<file path="src/rtl/axi_order_pkg.sv">
`default_nettype none
// ============================================================================
// axi_order_pkg : slave index constants and one-hot helpers for read ordering
// Rev 1.0
// ============================================================================
package axi_order_pkg;

  typedef logic [1:0] slv_idx_t;

  localparam slv_idx_t SLV_S0 = 2'd0;
  localparam slv_idx_t SLV_S1 = 2'd1;
  localparam slv_idx_t SLV_S2 = 2'd2;
  localparam slv_idx_t SLV_SD = 2'd3;

  localparam int DEPTH_DEFAULT = 8;

  // SD has no ordered grant line, so it maps to all-zero
  function automatic logic [2:0] idx2oh(input slv_idx_t idx);
    logic [2:0] oh;
    oh = 3'b000;
    case (idx)
      SLV_S0:  oh = 3'b001;
      SLV_S1:  oh = 3'b010;
      SLV_S2:  oh = 3'b100;
      default: oh = 3'b000;
    endcase
    return oh;
  endfunction

  function automatic logic oh_valid(input logic [3:0] vec);
    return (vec != 4'b0000) && ((vec & (vec - 4'b0001)) == 4'b0000);
  endfunction

  function automatic slv_idx_t oh2idx(input logic [2:0] oh);
    slv_idx_t idx;
    idx = SLV_S0;
    if (oh[1]) idx = SLV_S1;
    if (oh[2]) idx = SLV_S2;
    return idx;
  endfunction

endpackage
`default_nettype wire

</file>
<file path="src/rtl/axi_order_fifo.sv">
`default_nettype none
// ============================================================================
// axi_order_fifo : generic synchronous circular FIFO with head-data read
// Rev 1.0
// ============================================================================
module axi_order_fifo #(
  parameter int WIDTH = 2,
  parameter int DEPTH = 8,
  parameter int CNT_W = $clog2(DEPTH) + 1
) (
  input  logic             clk,
  input  logic             rst,
  input  logic             push,
  input  logic             pop,
  input  logic [WIDTH-1:0] wdata,
  output logic [WIDTH-1:0] rdata,
  output logic             full,
  output logic             empty,
  output logic [CNT_W-1:0] count
);

  localparam int             AW       = $clog2(DEPTH);
  localparam logic [CNT_W-1:0] FULL_CNT = CNT_W'(DEPTH);

  logic [WIDTH-1:0] mem_q [DEPTH];
  logic [WIDTH-1:0] mem_d [DEPTH];
  logic [AW-1:0]    head_q, head_d;
  logic [AW-1:0]    tail_q, tail_d;
  logic [CNT_W-1:0] count_q, count_d;
  logic             do_push;
  logic             do_pop;

  assign full  = (count_q == FULL_CNT);
  assign empty = (count_q == '0);
  assign count = count_q;
  assign rdata = mem_q[head_q];

  // A push at full is accepted only when the same cycle frees a slot
  assign do_pop  = pop & ~empty;
  assign do_push = push & (~full | do_pop);

  always_comb begin
    mem_d   = mem_q;
    head_d  = head_q;
    tail_d  = tail_q;
    count_d = count_q;
    if (do_push) begin
      mem_d[tail_q] = wdata;
      tail_d        = tail_q + 1'b1;
    end
    if (do_pop) begin
      head_d = head_q + 1'b1;
    end
    if (do_push && !do_pop) begin
      count_d = count_q + 1'b1;
    end else if (do_pop && !do_push) begin
      count_d = count_q - 1'b1;
    end
  end

  always_ff @(posedge clk) begin
    if (rst) begin
      for (int i = 0; i < DEPTH; i++) begin
        mem_q[i] <= '0;
      end
      head_q  <= '0;
      tail_q  <= '0;
      count_q <= '0;
    end else begin
      mem_q   <= mem_d;
      head_q  <= head_d;
      tail_q  <= tail_d;
      count_q <= count_d;
    end
  end

endmodule
`default_nettype wire

</file>
<file path="src/rtl/axi_r_order_tracker.sv">
`default_nettype none
// ============================================================================
// axi_r_order_tracker : issue-order tracker granting R return to oldest slave
// Rev 1.0
// ============================================================================
module axi_r_order_tracker
  import axi_order_pkg::*;
#(
  parameter int DEPTH = DEPTH_DEFAULT,
  parameter int W_CNT = $clog2(DEPTH) + 1
) (
  input  logic             AXI_CLK,
  input  logic             AXI_RST,
  input  logic             AR_VALID,
  input  logic             AR_READY,
  input  logic [3:0]       AR_SEL,
  input  logic             R_DONE,
  input  logic [3:0]       R_DONE_SEL,
  output logic [2:0]       r_order_grant,
  output logic             ar_hold,
  output logic [W_CNT-1:0] outstanding,
  output logic             order_err
);

  localparam logic [3:0] SEL_SD = 4'b1000;

  logic             ar_hs;
  logic             ar_is_sd;
  logic             ar_tracked;
  logic             push_req;
  logic             r_is_sd;
  logic             pop_ok;
  logic             sel_err;
  logic             push_err;
  logic             pop_err;
  slv_idx_t         head_idx;
  slv_idx_t         push_idx;
  logic             fifo_full;
  logic             fifo_empty;
  logic [W_CNT-1:0] fifo_count;
  logic             order_err_q, order_err_d;

  assign ar_hs      = AR_VALID & AR_READY;
  assign ar_is_sd   = (AR_SEL == SEL_SD);
  assign ar_tracked = oh_valid(AR_SEL) & ~AR_SEL[3];
  assign push_req   = ar_hs & ar_tracked;
  assign push_idx   = oh2idx(AR_SEL[2:0]);

  // Only a completion from the exact head slave retires an entry
  assign r_is_sd = (R_DONE_SEL == SEL_SD);
  assign pop_ok  = R_DONE & ~fifo_empty & (R_DONE_SEL == {1'b0, idx2oh(head_idx)});

  assign sel_err  = ar_hs & ~ar_tracked & ~ar_is_sd;
  assign push_err = push_req & fifo_full & ~pop_ok;
  assign pop_err  = R_DONE & ~r_is_sd & ~pop_ok;

  axi_order_fifo #(
    .WIDTH (2),
    .DEPTH (DEPTH),
    .CNT_W (W_CNT)
  ) u_fifo (
    .clk   (AXI_CLK),
    .rst   (AXI_RST),
    .push  (push_req),
    .pop   (pop_ok),
    .wdata (push_idx),
    .rdata (head_idx),
    .full  (fifo_full),
    .empty (fifo_empty),
    .count (fifo_count)
  );

  always_comb begin
    order_err_d = order_err_q | sel_err | push_err | pop_err;
  end

  always_ff @(posedge AXI_CLK) begin
    if (AXI_RST) begin
      order_err_q <= 1'b0;
    end else begin
      order_err_q <= order_err_d;
    end
  end

  // Grant depends only on FIFO registers, never on this cycle's inputs
  assign r_order_grant = fifo_empty ? 3'b000 : idx2oh(head_idx);
  assign ar_hold       = fifo_full;
  assign outstanding   = fifo_count;
  assign order_err     = order_err_q;

endmodule
`default_nettype wire
</file>
<file path="config.mk">
export PLATFORM = ihp-sg13g2
export DESIGN_NAME = axi_r_order_tracker
export DESIGN_NICKNAME = d
export VERILOG_FILES = /design/src/rtl/axi_order_pkg.sv /design/src/rtl/axi_order_fifo.sv /design/src/rtl/axi_r_order_tracker.sv
export SDC_FILE = /design/constraint.sdc
export NUM_CORES = 1
export LEC_CHECK = 0
export BUFFER_PORTS_ARGS = -buffer_cell sg13g2_buf_2
export CELL_PAD_IN_SITES_DETAIL_PLACEMENT = 2
export CELL_PAD_IN_SITES_GLOBAL_PLACEMENT = 2
export CORE_MARGIN = 20
export CORE_UTILIZATION = 43
export CTS_CLUSTER_SIZE = 7
export DETAILED_ROUTE_END_ITERATION = 16
export MAX_ROUTING_LAYER = Metal4
export PLACE_DENSITY = 0.94
export SLEW_MARGIN = 20
export SYNTH_ARGS = -nofsm -noshare
export SYNTH_HDL_FRONTEND = slang
export SYNTH_SLANG_ARGS = --single-unit
</file>
<file path="constraint.sdc">
create_clock -name AXI_CLK -period 3.68 [get_ports AXI_CLK]
set_input_delay 0.184 -clock AXI_CLK [delete_from_list [all_inputs] [get_ports AXI_CLK]]
set_output_delay 0.184 -clock AXI_CLK [all_outputs]
set_load 0.02 [all_outputs]
</file>
==> run_results.csv, run 1 <==
group,metric,value,unit
logic_synthesis,ys.warnings.count,1,
timing,final_max_slew_viol_count,0,
logic_synthesis,synthCells,196,
floorplan,start_util,45.4,%
timing,layout_min_cycle_time,1.81,ns
drt,ant_nets,0,
critical_path,worstPathRequired,3.76,ns
critical_path,cp_slowest_cell,"mux4_1",
global_route,grt_overflow,0,
drt,viasPerCell,5.96,
timing,slew-limit-headroom,73.6,%
timing,clock-skew-final,0.00438,ns
placement,placed_cell_area,0.00364,mm²
clock_tree,root_buffer,"buf_4",
critical_path,ff2ff_path_depth,6,
critical_path,cp_num_buf_inv,1,
pwr,p_leak,227,nW
drt,drtIter0Drc,54,
critical_path,cp_top_family,"multiplexers",
timing,period_share,49.1,%
logic_synthesis,synth.distinct_cells,24,
drt,wl_per_cell,27.2,µm
global_route,grt_use_total,8.32,%
pwr,power.density,150,mW/mm²
global_route,grt_pass1_wl,10900,µm
floorplan,die_w,127,µm
finish,nFillCells,479,
placement,dpl.hpwl,5430,µm
floorplan,core,0.00722,mm²
timing,setup_tns,0,ns
timing,finalHoldViolCount,0,
hold_path,hp-start,"R_DONE",
floorplan,die_h,127,µm
global_route,grt_antenna_before_repair,0,
clock_tree,post-cts-setup-buffer-count,0,
floorplan,placementRows,22,
logic_synthesis,ys_ff_latch,27,
timing,max_freq,0.554,GHz
drt,dr.pass1.iters,4,
placement,gp_congestion,0.567,
critical_path,r2r-start,"u_fifo.head_q[1]",
clock_tree,cts_inserted_buffers,5,
floorplan,die_area,0.0162,mm²
finish,layout.nets,264,
critical_path,r2r_slack,1.87,ns
timing,worstMarginPinSlew,0.662,ns
critical_path,end_kind,"flip-flop",
critical_path,cpPeakStageDelay,0.33,ns
finish,syn2layout_area_growth,13.2,%
clock_tree,cts.clk_slew.worst_paths,0.05,ns
status,status,"finished, final reports clean",
critical_path,startpoint_type,"flip-flop",
clock_tree,clk_latency,0.19,ns
placement,portBuffers,21,
hold_path,whs_path_depth,4,
critical_path,timing.critical_path.mode_cell,"mux2_1",
critical_path,r2r-end,"u_fifo.count[3]",
critical_path,crit_type,"reg -> reg",
clock_tree,htreeDepth,2,
drt,drc,0,
timing,rsz0062_at_grt,"false",
hold_path,holdPathEnd,"order_err",
logic_synthesis,synth_area_per_cell,16.7,µm²
floorplan,ios,22,
critical_path,worstPathArrival,1.88,ns
finish,final_area,0.00371,mm²
pwr,vdd.ir_drop.worst,1.75,mV
clock_tree,cts_tree,"built",
timing,drv_fanout,0,
floorplan,tapCellCount,0,
clock_tree,clock_path_buffers,2,
clock_tree,cts.sinks,27,
critical_path,path_cells,"mux4_1 > mux2_1 > mux4_1 > buf_1 > mux2_1 > mux2_1",
finish,diodes,0,
global_route,grt_max_degree,9,
critical_path,critPathMaxFanout,8,
critical_path,path_depth,6,
timing,setup_viol,0,
logic_synthesis,syn_area,0.00328,mm²
logic_synthesis,synth_seq_area_share,40.3,%
drt,routed_wl,6790,µm
hold_path,hold_path.class,"in -> reg",
global_route,grt_pass1_vias,1651,
run,drv_cap,0,
finish,drive_above_1_share,10.4,%
clock_tree,hold_buffers,0,
clock_tree,postCtsResizedCells,0,
pwr,power.total,559,µW
drt,vias,1491,
==> stage by stage <==
stage / setup slack (ns) / util (%) / hold WS, ns / std cells
2_1_floorplan: 2.30 / - / 0.357 / 222
3_3_place_gp: 2.01 / 50.3 / 0.312 / 244
3_5_place_dp: 1.88 / 50.3 / 0.367 / 244
4_1_cts: 1.86 / 51.4 / 0.357 / 250
5_1_grt: 1.79 / 51.4 / 0.369 / 250
6_report: 1.87 / 51.4 / 0.348 / 250
==> per-layer routing <==
metal | track usage [%] | wire length, µm | vias up
Metal1 | - | - | 794
Metal2 | 16.1 | 3840 | 678
Metal3 | 8.73 | 2770 | 19
Metal4 | 0 | 178 | 0
Metal5 | - | 0 | -
==> tightest hold or removal path, stage by stage <==
cell and delay, ns:
buf_2 0.06, and2_1 0.07, o21ai_1 0.10, a21oi_1 0.08
==> layout by cell type (no fill, tap or decap), types with 5 or more instances in the layout <==
cell      count
inv_1         9
mux4_1        5
nand3_1       6
buf_2        21
dfrbpq_1     27
nor2b_1      29
o21ai_1       9
buf_1        14
a21oi_1      12
buf_4         5
nor2_1       20
nand4_1      13
mux2_1       31
nor3_1        6
tiehi        27
==> area by class of cell <==
cell class              instances  area, µm²  area share, %
multi-input cells             147       1780           48.0
flip-flops and latches         27       1320           35.6
repair buffers                 35        292           7.87
tie cells                      27        196           5.28
clock buffers                   5       72.6           1.95
inverters                       8       43.5           1.17
clock inverters                 1       5.44          0.147
==> synth_stat cells <==
cell type / count / area, µm²
mux4_1: 5 / 191
buf_2: 2 / 18.1
nand2_1: 3 / 21.8
buf_1: 7 / 50.8
buf_4: 4 / 58.1
xnor2_1: 1 / 14.5
nor2b_1: 29 / 263
a21oi_1: 12 / 109
dfrbpq_1: 27 / 1320
xor2_1: 2 / 29.0
o21ai_1: 9 / 81.6
mux2_1: 31 / 562
nor2_1: 20 / 145
inv_1: 8 / 43.5
or3_1: 1 / 12.7
nand4_1: 13 / 142
and2_1: 3 / 27.2
nor3_1: 6 / 54.4
or4_1: 1 / 14.5
and3_1: 1 / 12.7
a21o_1: 3 / 38.1
tiehi: 1 / 7.26
nand3_1: 6 / 54.4
or2_1: 1 / 9.07
==> state kept, by name (all words and copies together), names as in the netlist <==
name           cells
u_fifo.tail_q      3
u_fifo.count       4
u_fifo.mem_q      16
u_fifo.head_q      3
order_err          1
==> power by group <==
part | internal (mW) | switching (mW)
clock | 0.0513 | 0.0669
sequential | 0.397 | 0.00110
combinational | 0.0148 | 0.0271
==> logic make-up after synthesis <==
| logic type | Yosys count | share of synthesized area (%) |
|---|---|---|
| DFF | 27 | 40.3 |
| and+or+nand+nor | 84 | 23.1 |
| other | 1 | 0.221 |
| AOI/OAI and AO/OA | 24 | 6.97 |
| xor gates and xnor gates | 3 | 1.33 |
| muxes | 36 | 22.9 |
| buffers and inverters | 21 | 5.20 |
==> how the worst max path moves through the flow <==
stage                                 from               to  slack (ns)
after floorplan           u_fifo.head_q[0]  u_fifo.count[3]        2.30
after global placement    u_fifo.head_q[1]  u_fifo.count[3]        2.01
after detailed placement  u_fifo.head_q[1]  u_fifo.count[3]        1.88
after CTS                 u_fifo.head_q[1]  u_fifo.count[3]        1.86
after global routing      u_fifo.head_q[1]  u_fifo.count[3]        1.79
final                     u_fifo.head_q[1]  u_fifo.count[3]        1.87
(Power assumes the default switching activity.)
==> run 2, diff against run 1 <==
--- a/config.mk
+++ b/config.mk
@@ -5,15 +5,16 @@
 export SDC_FILE = /design/constraint.sdc
 export NUM_CORES = 1
 export LEC_CHECK = 0
+export ABC_AREA = 1
 export BUFFER_PORTS_ARGS = -buffer_cell sg13g2_buf_2
 export CELL_PAD_IN_SITES_DETAIL_PLACEMENT = 2
 export CELL_PAD_IN_SITES_GLOBAL_PLACEMENT = 2
 export CORE_MARGIN = 20
-export CORE_UTILIZATION = 43
+export CORE_UTILIZATION = 37
 export CTS_CLUSTER_SIZE = 7
 export DETAILED_ROUTE_END_ITERATION = 16
 export MAX_ROUTING_LAYER = Metal4
-export PLACE_DENSITY = 0.94
+export PLACE_DENSITY = 0.89
 export SLEW_MARGIN = 20
 export SYNTH_ARGS = -nofsm -noshare
 export SYNTH_HDL_FRONTEND = slang
==> constraint.sdc (replaced) <==
create_clock -name AXI_CLK -period 1.8 [get_ports AXI_CLK]
set_input_delay 0.09 -clock AXI_CLK [delete_from_list [all_inputs] [get_ports AXI_CLK]]
set_output_delay 0.09 -clock AXI_CLK [all_outputs]
set_load 0.02 [all_outputs]
==> run_results.csv, run 2 <==
group,metric,value,unit
floorplan,die_area,0.0182,mm²
clock_tree,cts.sinks,27,
finish,layout.nets,346,
timing,worstMarginPinSlew,0.563,ns
clock_tree,cts_inserted_buffers,5,
finish,final_area,0.00409,mm²
placement,gp_congestion,0.574,
run,drv_cap,0,
global_route,grt_pass1_wl,11700,µm
drt,ant_nets,0,
logic_synthesis,yosys.area.top_type,"dfrbpq_1",
floorplan,die_w,135,µm
finish,drive_above_1_share,32.8,%
clock_tree,root_buffer,"buf_4",
timing,clock-skew-final,0.00746,ns
drt,dr_wl_metal3,3230,µm
finish,multi_input_area,0.00183,mm²
finish,largest_register,"u_fifo.mem_q",
logic_synthesis,synthTopCellsByCount,"nor2_1, inv_1, dfrbpq_1, nand2_1, nor3_1",
logic_synthesis,yosysTopAreaCellShare,39.8,%
logic_synthesis,ys.flop_type,"dfrbpq_1",
drt,viasPerCell,5.33,
pwr,p_leak,284,nW
pwr,power.density,290,mW/mm²
clock_tree,clock_path_buffers,2,
timing,slew-limit-headroom,77.6,%
timing,drv_fanout,0,
global_route,grt_antenna_before_repair,0,
floorplan,die_h,135,µm
clock_tree,clk_latency,0.20,ns
critical_path,timing.critical_path.mode_cell,"nand3_1",
logic_synthesis,ys.warnings.count,1,
global_route,grt_use_total,7.96,%
placement,portBuffers,21,
drt,dr.pass1.iters,4,
finish,diodes,0,
finish,syn2layout_area_growth,22.9,%
finish,regArea,0.00133,mm²
clock_tree,cts_tree,"built",
timing,period_share,98.9,%
floorplan,ios,22,
logic_synthesis,ys_ff_latch,27,
logic_synthesis,yosysMostFrequentCell,"nor2_1",
critical_path,cp_top_family,"simple AND/OR/NAND/NOR gates",
logic_synthesis,synth.distinct_cells,25,
logic_synthesis,syn_area,0.00333,mm²
drt,routed_wl,7960,µm
critical_path,end_kind,"flip-flop",
critical_path,cpPeakStageDelay,0.21,ns
timing,rsz0062_at_grt,"true",
clock_tree,hold_buffers,0,
finish,final_cells,332,
drt,drc,0,
timing,max_freq,0.562,GHz
global_route,grt_max_degree,9,
clock_tree,cts.clk_slew.worst_paths,0.06,ns
placement,dpl.hpwl,5930,µm
critical_path,cp_slowest_cell,"dfrbpq_2",
finish,final_cell_mix,"nor2_1, buf_2, tiehi, inv_1, dfrbpq_1",
timing,setup_viol,0,
logic_synthesis,synth_area_per_cell,12.9,µm²
timing,finalHoldViolCount,0,
critical_path,worstPathRequired,1.88,ns
critical_path,crit_type,"reg -> reg",
timing,setup_tns,0,ns
drt,wl_metal2,4670,µm
floorplan,placementRows,24,
drt,drtIter0Drc,77,
drt,dr_wl_metal4,56,µm
finish,nFillCells,621,
critical_path,critPathMaxFanout,5,
status,status,"finished, final reports clean",
global_route,grt_pass1_vias,1965,
drt,vias,1770,
floorplan,core,0.00858,mm²
placement,place_inst,314,
timing,layout_min_cycle_time,1.78,ns
critical_path,path_cells,"buf_8 > nand3_1 > nand3_1 > nor2b_1 > nor2_2 > nand3_1 > nand3_1 > nor2_2 > nor3_2 > buf_2 > inv_1 > nand2_2 > nand2_2 > nand2_1 > nand2b_1 > nor2b_1 > nor2b_1",
global_route,grt_overflow,0,
timing,final_max_slew_viol_count,0,
placement,placed_cell_area,0.00374,mm²
critical_path,cp_num_buf_inv,3,
pwr,vdd.ir_drop.worst,2.23,mV
logic_synthesis,synthTopCellsByArea,"dfrbpq_1, nor2_1, nor3_1",
logic_synthesis,synth_seq_area_share,39.8,%
logic_synthesis,synthCells,258,
floorplan,start_util,38.8,%
drt,wl_per_cell,24.0,µm
critical_path,startpoint_type,"flip-flop",
hold_path,hold_path.class,"in -> reg",
finish,layout_commonest_cell,"nor2_1",
critical_path,worstPathArrival,1.86,ns
clock_tree,htreeDepth,2,
floorplan,tapCellCount,0,
finish,largest_register_ffs,16,
==> run 2: cell count changes after synthesis, sizes merged, moves of 9 or more <==
cell	before	now
inv	8	38
nand2	3	37
nand4	13	2
nor3	6	33
nor2b	29	8
nor2	20	55
mux2	31	0
o21ai	9	0
nand3	6	22
==> run 2: layout make-up <==
type | instances | share of cell area [%]
Multi-Input combinational cell | 186 | 44.8
Sequential cell | 27 | 32.4
Timing Repair Buffer | 48 | 10.3
Inverter | 38 | 5.73
Tie cell | 27 | 4.79
Clock buffer | 5 | 1.78
Clock inverter | 1 | 0.133
==> run 2: power breakdown <==
part / internal (mW) / switching, mW
clock: 0.105 / 0.138
sequential: 0.818 / 0.00469
combinational: 0.0417 / 0.0773
total: 0.964 / 0.220
==> run 2: what timing repair did <==
action	in CTS	in global routing
setup buffers	1	11
pin swaps	2	13
resized for setup	3	42
endpoints found under the setup margin	14	21
hold endpoints to repair	0	0
==> run 2: final timing paths <==
kind / cells after the start / end / slack [ns] / startpoint
worst max-delay path: 17 / u_fifo.count[3] / 0.02 / u_fifo.head_q[1]
worst max register to register: 17 / u_fifo.count[3] / 0.02 / u_fifo.head_q[1]
worst min-delay path: 2 / order_err / 0.05 / AXI_RST
worst min register to register: 2 / u_fifo.mem_q[5] / 0.32 / u_fifo.mem_q[5]
==> run 2: kinds of logic (layout without fill, tap and decap cells) <==
family | count (synthesis) | in the layout | share of synthesized area, %
buf+inv | 44 | 92 | 8.95
other cells | 1 | 27 | 0.218
simple gates | 167 | 167 | 44.8
flops | 27 | 27 | 39.8
xor+xnor | 2 | 2 | 0.873
compound gates | 17 | 17 | 5.40
==> run 2: through the flow <==
stage          total power, mW  util (%)  hold slack [ns]  worst slack (ns)
2_1_floorplan            0.905         -            0.288             0.271
3_3_place_gp             0.942      43.6            0.262            0.0624
3_5_place_dp             0.945      43.6            0.266           -0.0463
4_1_cts                   1.18      44.7           0.0506           0.00109
5_1_grt                   1.23      47.7           0.0481            -0.130
6_report                  1.18      47.7           0.0536            0.0195
==> run 2: layer usage <==
| metal | up-vias | global-route usage (%) | part of all wire, % |
|---|---|---|---|
| Metal1 | 962 | - | - |
| Metal2 | 794 | 14.5 | 59 |
| Metal3 | 14 | 9.01 | 41 |
| Metal4 | 0 | 0 | 0.70 |
| Metal5 | - | - | 0 |
==> run 3, diff against run 2 <==
--- a/config.mk
+++ b/config.mk
@@ -10,11 +10,11 @@
 export CELL_PAD_IN_SITES_DETAIL_PLACEMENT = 2
 export CELL_PAD_IN_SITES_GLOBAL_PLACEMENT = 2
 export CORE_MARGIN = 20
-export CORE_UTILIZATION = 37
+export CORE_UTILIZATION = 33
 export CTS_CLUSTER_SIZE = 7
 export DETAILED_ROUTE_END_ITERATION = 16
 export MAX_ROUTING_LAYER = Metal4
-export PLACE_DENSITY = 0.89
+export PLACE_DENSITY = 0.84
 export SLEW_MARGIN = 20
 export SYNTH_ARGS = -nofsm -noshare
 export SYNTH_HDL_FRONTEND = slang
==> constraint.sdc (replaced) <==
create_clock -name AXI_CLK -period 1.6 [get_ports AXI_CLK]
set_input_delay 0.08 -clock AXI_CLK [delete_from_list [all_inputs] [get_ports AXI_CLK]]
set_output_delay 0.08 -clock AXI_CLK [all_outputs]
set_load 0.02 [all_outputs]
==> run_results.csv, run 3 (synthesis results as in run 2) <==
group,metric,value,unit
status,status,"finished, violations left",
status,violations,"negative setup slack",
critical_path,startpoint_type,"flip-flop",
critical_path,worstPathRequired,1.68,ns
drt,dr.pass1.iters,4,
critical_path,cp_top_family,"simple AND/OR/NAND/NOR gates",
critical_path,timing.critical_path.mode_cell,"nand2_2",
floorplan,die_area,0.0197,mm²
timing,setup_viol,20,
critical_path,cp_slowest_cell,"dfrbpq_2",
global_route,grt_antenna_before_repair,0,
placement,place_inst,336,
placement,portBuffers,21,
clock_tree,cts_tree,"built",
drt,drc,0,
timing,clock-skew-final,0.00466,ns
finish,syn2layout_area_growth,26.8,%
floorplan,ios,22,
clock_tree,root_buffer,"buf_4",
global_route,grt_pass1_wl,13000,µm
drt,wl_per_cell,24.0,µm
pwr,power.density,317,mW/mm²
pwr,p_leak,332,nW
floorplan,tapCellCount,0,
global_route,grt_overflow,0,
hold_path,hp-start,"AXI_RST",
critical_path,cp_num_buf_inv,4,
hold_path,hold_path.class,"in -> reg",
critical_path,cpPeakStageDelay,0.24,ns
floorplan,placementRows,25,
timing,drv_fanout,0,
finish,layout.nets,361,
placement,post-place-ws,-0.184,ns
global_route,grt_max_degree,9,
timing,period_share,111,%
timing,finalHoldViolCount,0,
finish,diodes,0,
global_route,use_metal3,8.41,%
timing,setup_tns,-2.67,ns
critical_path,end_kind,"flip-flop",
timing,max_freq,0.564,GHz
timing,layout_min_cycle_time,1.77,ns
critical_path,worstPathArrival,1.85,ns
critical_path,critPathMaxFanout,5,
timing,worst_slack,-0.173,ns
critical_path,r2r-start,"u_fifo.head_q[0]",
global_route,grt_pass1_vias,2063,
finish,multi_input_area,0.00183,mm²
global_route,grt_use_total,8.11,%
floorplan,start_util,35.2,%
clock_tree,clock_path_buffers,2,
drt,vias,1840,
drt,ant_nets,0,
global_route,metal2_usage,15.5,%
placement,dpl.hpwl,6490,µm
timing,slew-limit-headroom,78.8,%
clock_tree,cts.sinks,27,
global_route,top_usage_layer,"Metal2",
finish,largest_register_ffs,16,
floorplan,die_h,140,µm
clock_tree,clk_latency,0.20,ns
run,drv_cap,0,
pwr,power.total,1.34,mW
clock_tree,cts_inserted_buffers,5,
drt,drtIter0Drc,68,
drt,viasPerCell,5.30,
critical_path,crit_type,"reg -> reg",
finish,largest_register,"u_fifo.mem_q",
critical_path,crit_path_start,"u_fifo.head_q[0]",
pwr,vdd.ir_drop.worst,2.42,mV
placement,gp_congestion,0.583,
global_route,metal4_usage,0.285,%
floorplan,core,0.00943,mm²
critical_path,path_cells,"buf_8 > nand3_1 > nor2b_1 > nand2_1 > nand2_2 > nand2_1 > a21oi_2 > nor2_2 > nand2_2 > nand2_2 > nand2_2 > inv_2 > nand2_2 > buf_2 > nor3_2 > inv_2 > nor2_2 > nor3_2",
timing,final_max_slew_viol_count,0,
drt,routed_wl,8310,µm
finish,regArea,0.00133,mm²
finish,nFillCells,671,
clock_tree,cts.clk_slew.worst_paths,0.05,ns
clock_tree,htreeDepth,2,
timing,rsz0062_at_grt,"true",
finish,drive_above_1_share,32.6,%
finish,final_cells,347,
floorplan,die_w,140,µm
finish,final_core_util,44.7,%
finish,final_cell_mix,"nor2_1, buf_2, buf_1, inv_1, tiehi",
finish,layout_commonest_cell,"nor2_1",
timing,worstMarginPinSlew,0.533,ns
[run 3: area by class of cell]
class	instances	share of cell area [%]
Clock inverter	1	0.129
Tie cell	27	4.65
Timing Repair Buffer	63	13.1
Multi-Input combinational cell	186	43.4
Inverter	38	5.59
Clock buffer	5	1.72
Sequential cell	27	31.4
[run 3: per-stage QoR]
step / cell area, µm² / hold slack, ns
after floorplan: 3510 / 0.279
after global placement: 3930 / 0.252
after detailed placement: 3930 / 0.255
after CTS: 4090 / 0.0360
after global routing: 4220 / 0.0399
final: 4220 / 0.0491
[run 3: repair_timing]
action / in CTS / in global routing
gates cloned: 0 / 0
hold buffers: 0 / 0
pin swaps: 5 / 20
setup endpoints to repair: 21 / 26
resized for setup: 14 / 30
setup buffers: 5 / 5
[run 3: routing by layer]
| metal | share of wire, % | wire (µm) |
|---|---|---|
| Metal5 | 0 | 0 |
| Metal4 | 0.89 | 74 |
| Metal3 | 40 | 3350 |
| Metal2 | 59 | 4890 |
[run 3: final timing paths]
path / end / slack [ns] / depth (start not counted)
hold / removal: order_err / 0.05 / 2
setup reg to reg: u_fifo.mem_q[12] / -0.17 / 18
hold reg to reg: u_fifo.mem_q[7] / 0.31 / 2
setup / recovery: u_fifo.mem_q[12] / -0.17 / 18
[run 3: power by group]
part / switching [mW] / internal [mW] / total [mW]
sequential: 0.00460 / 0.920 / 0.925
clock: 0.153 / 0.118 / 0.271
combinational: 0.0885 / 0.0521 / 0.141
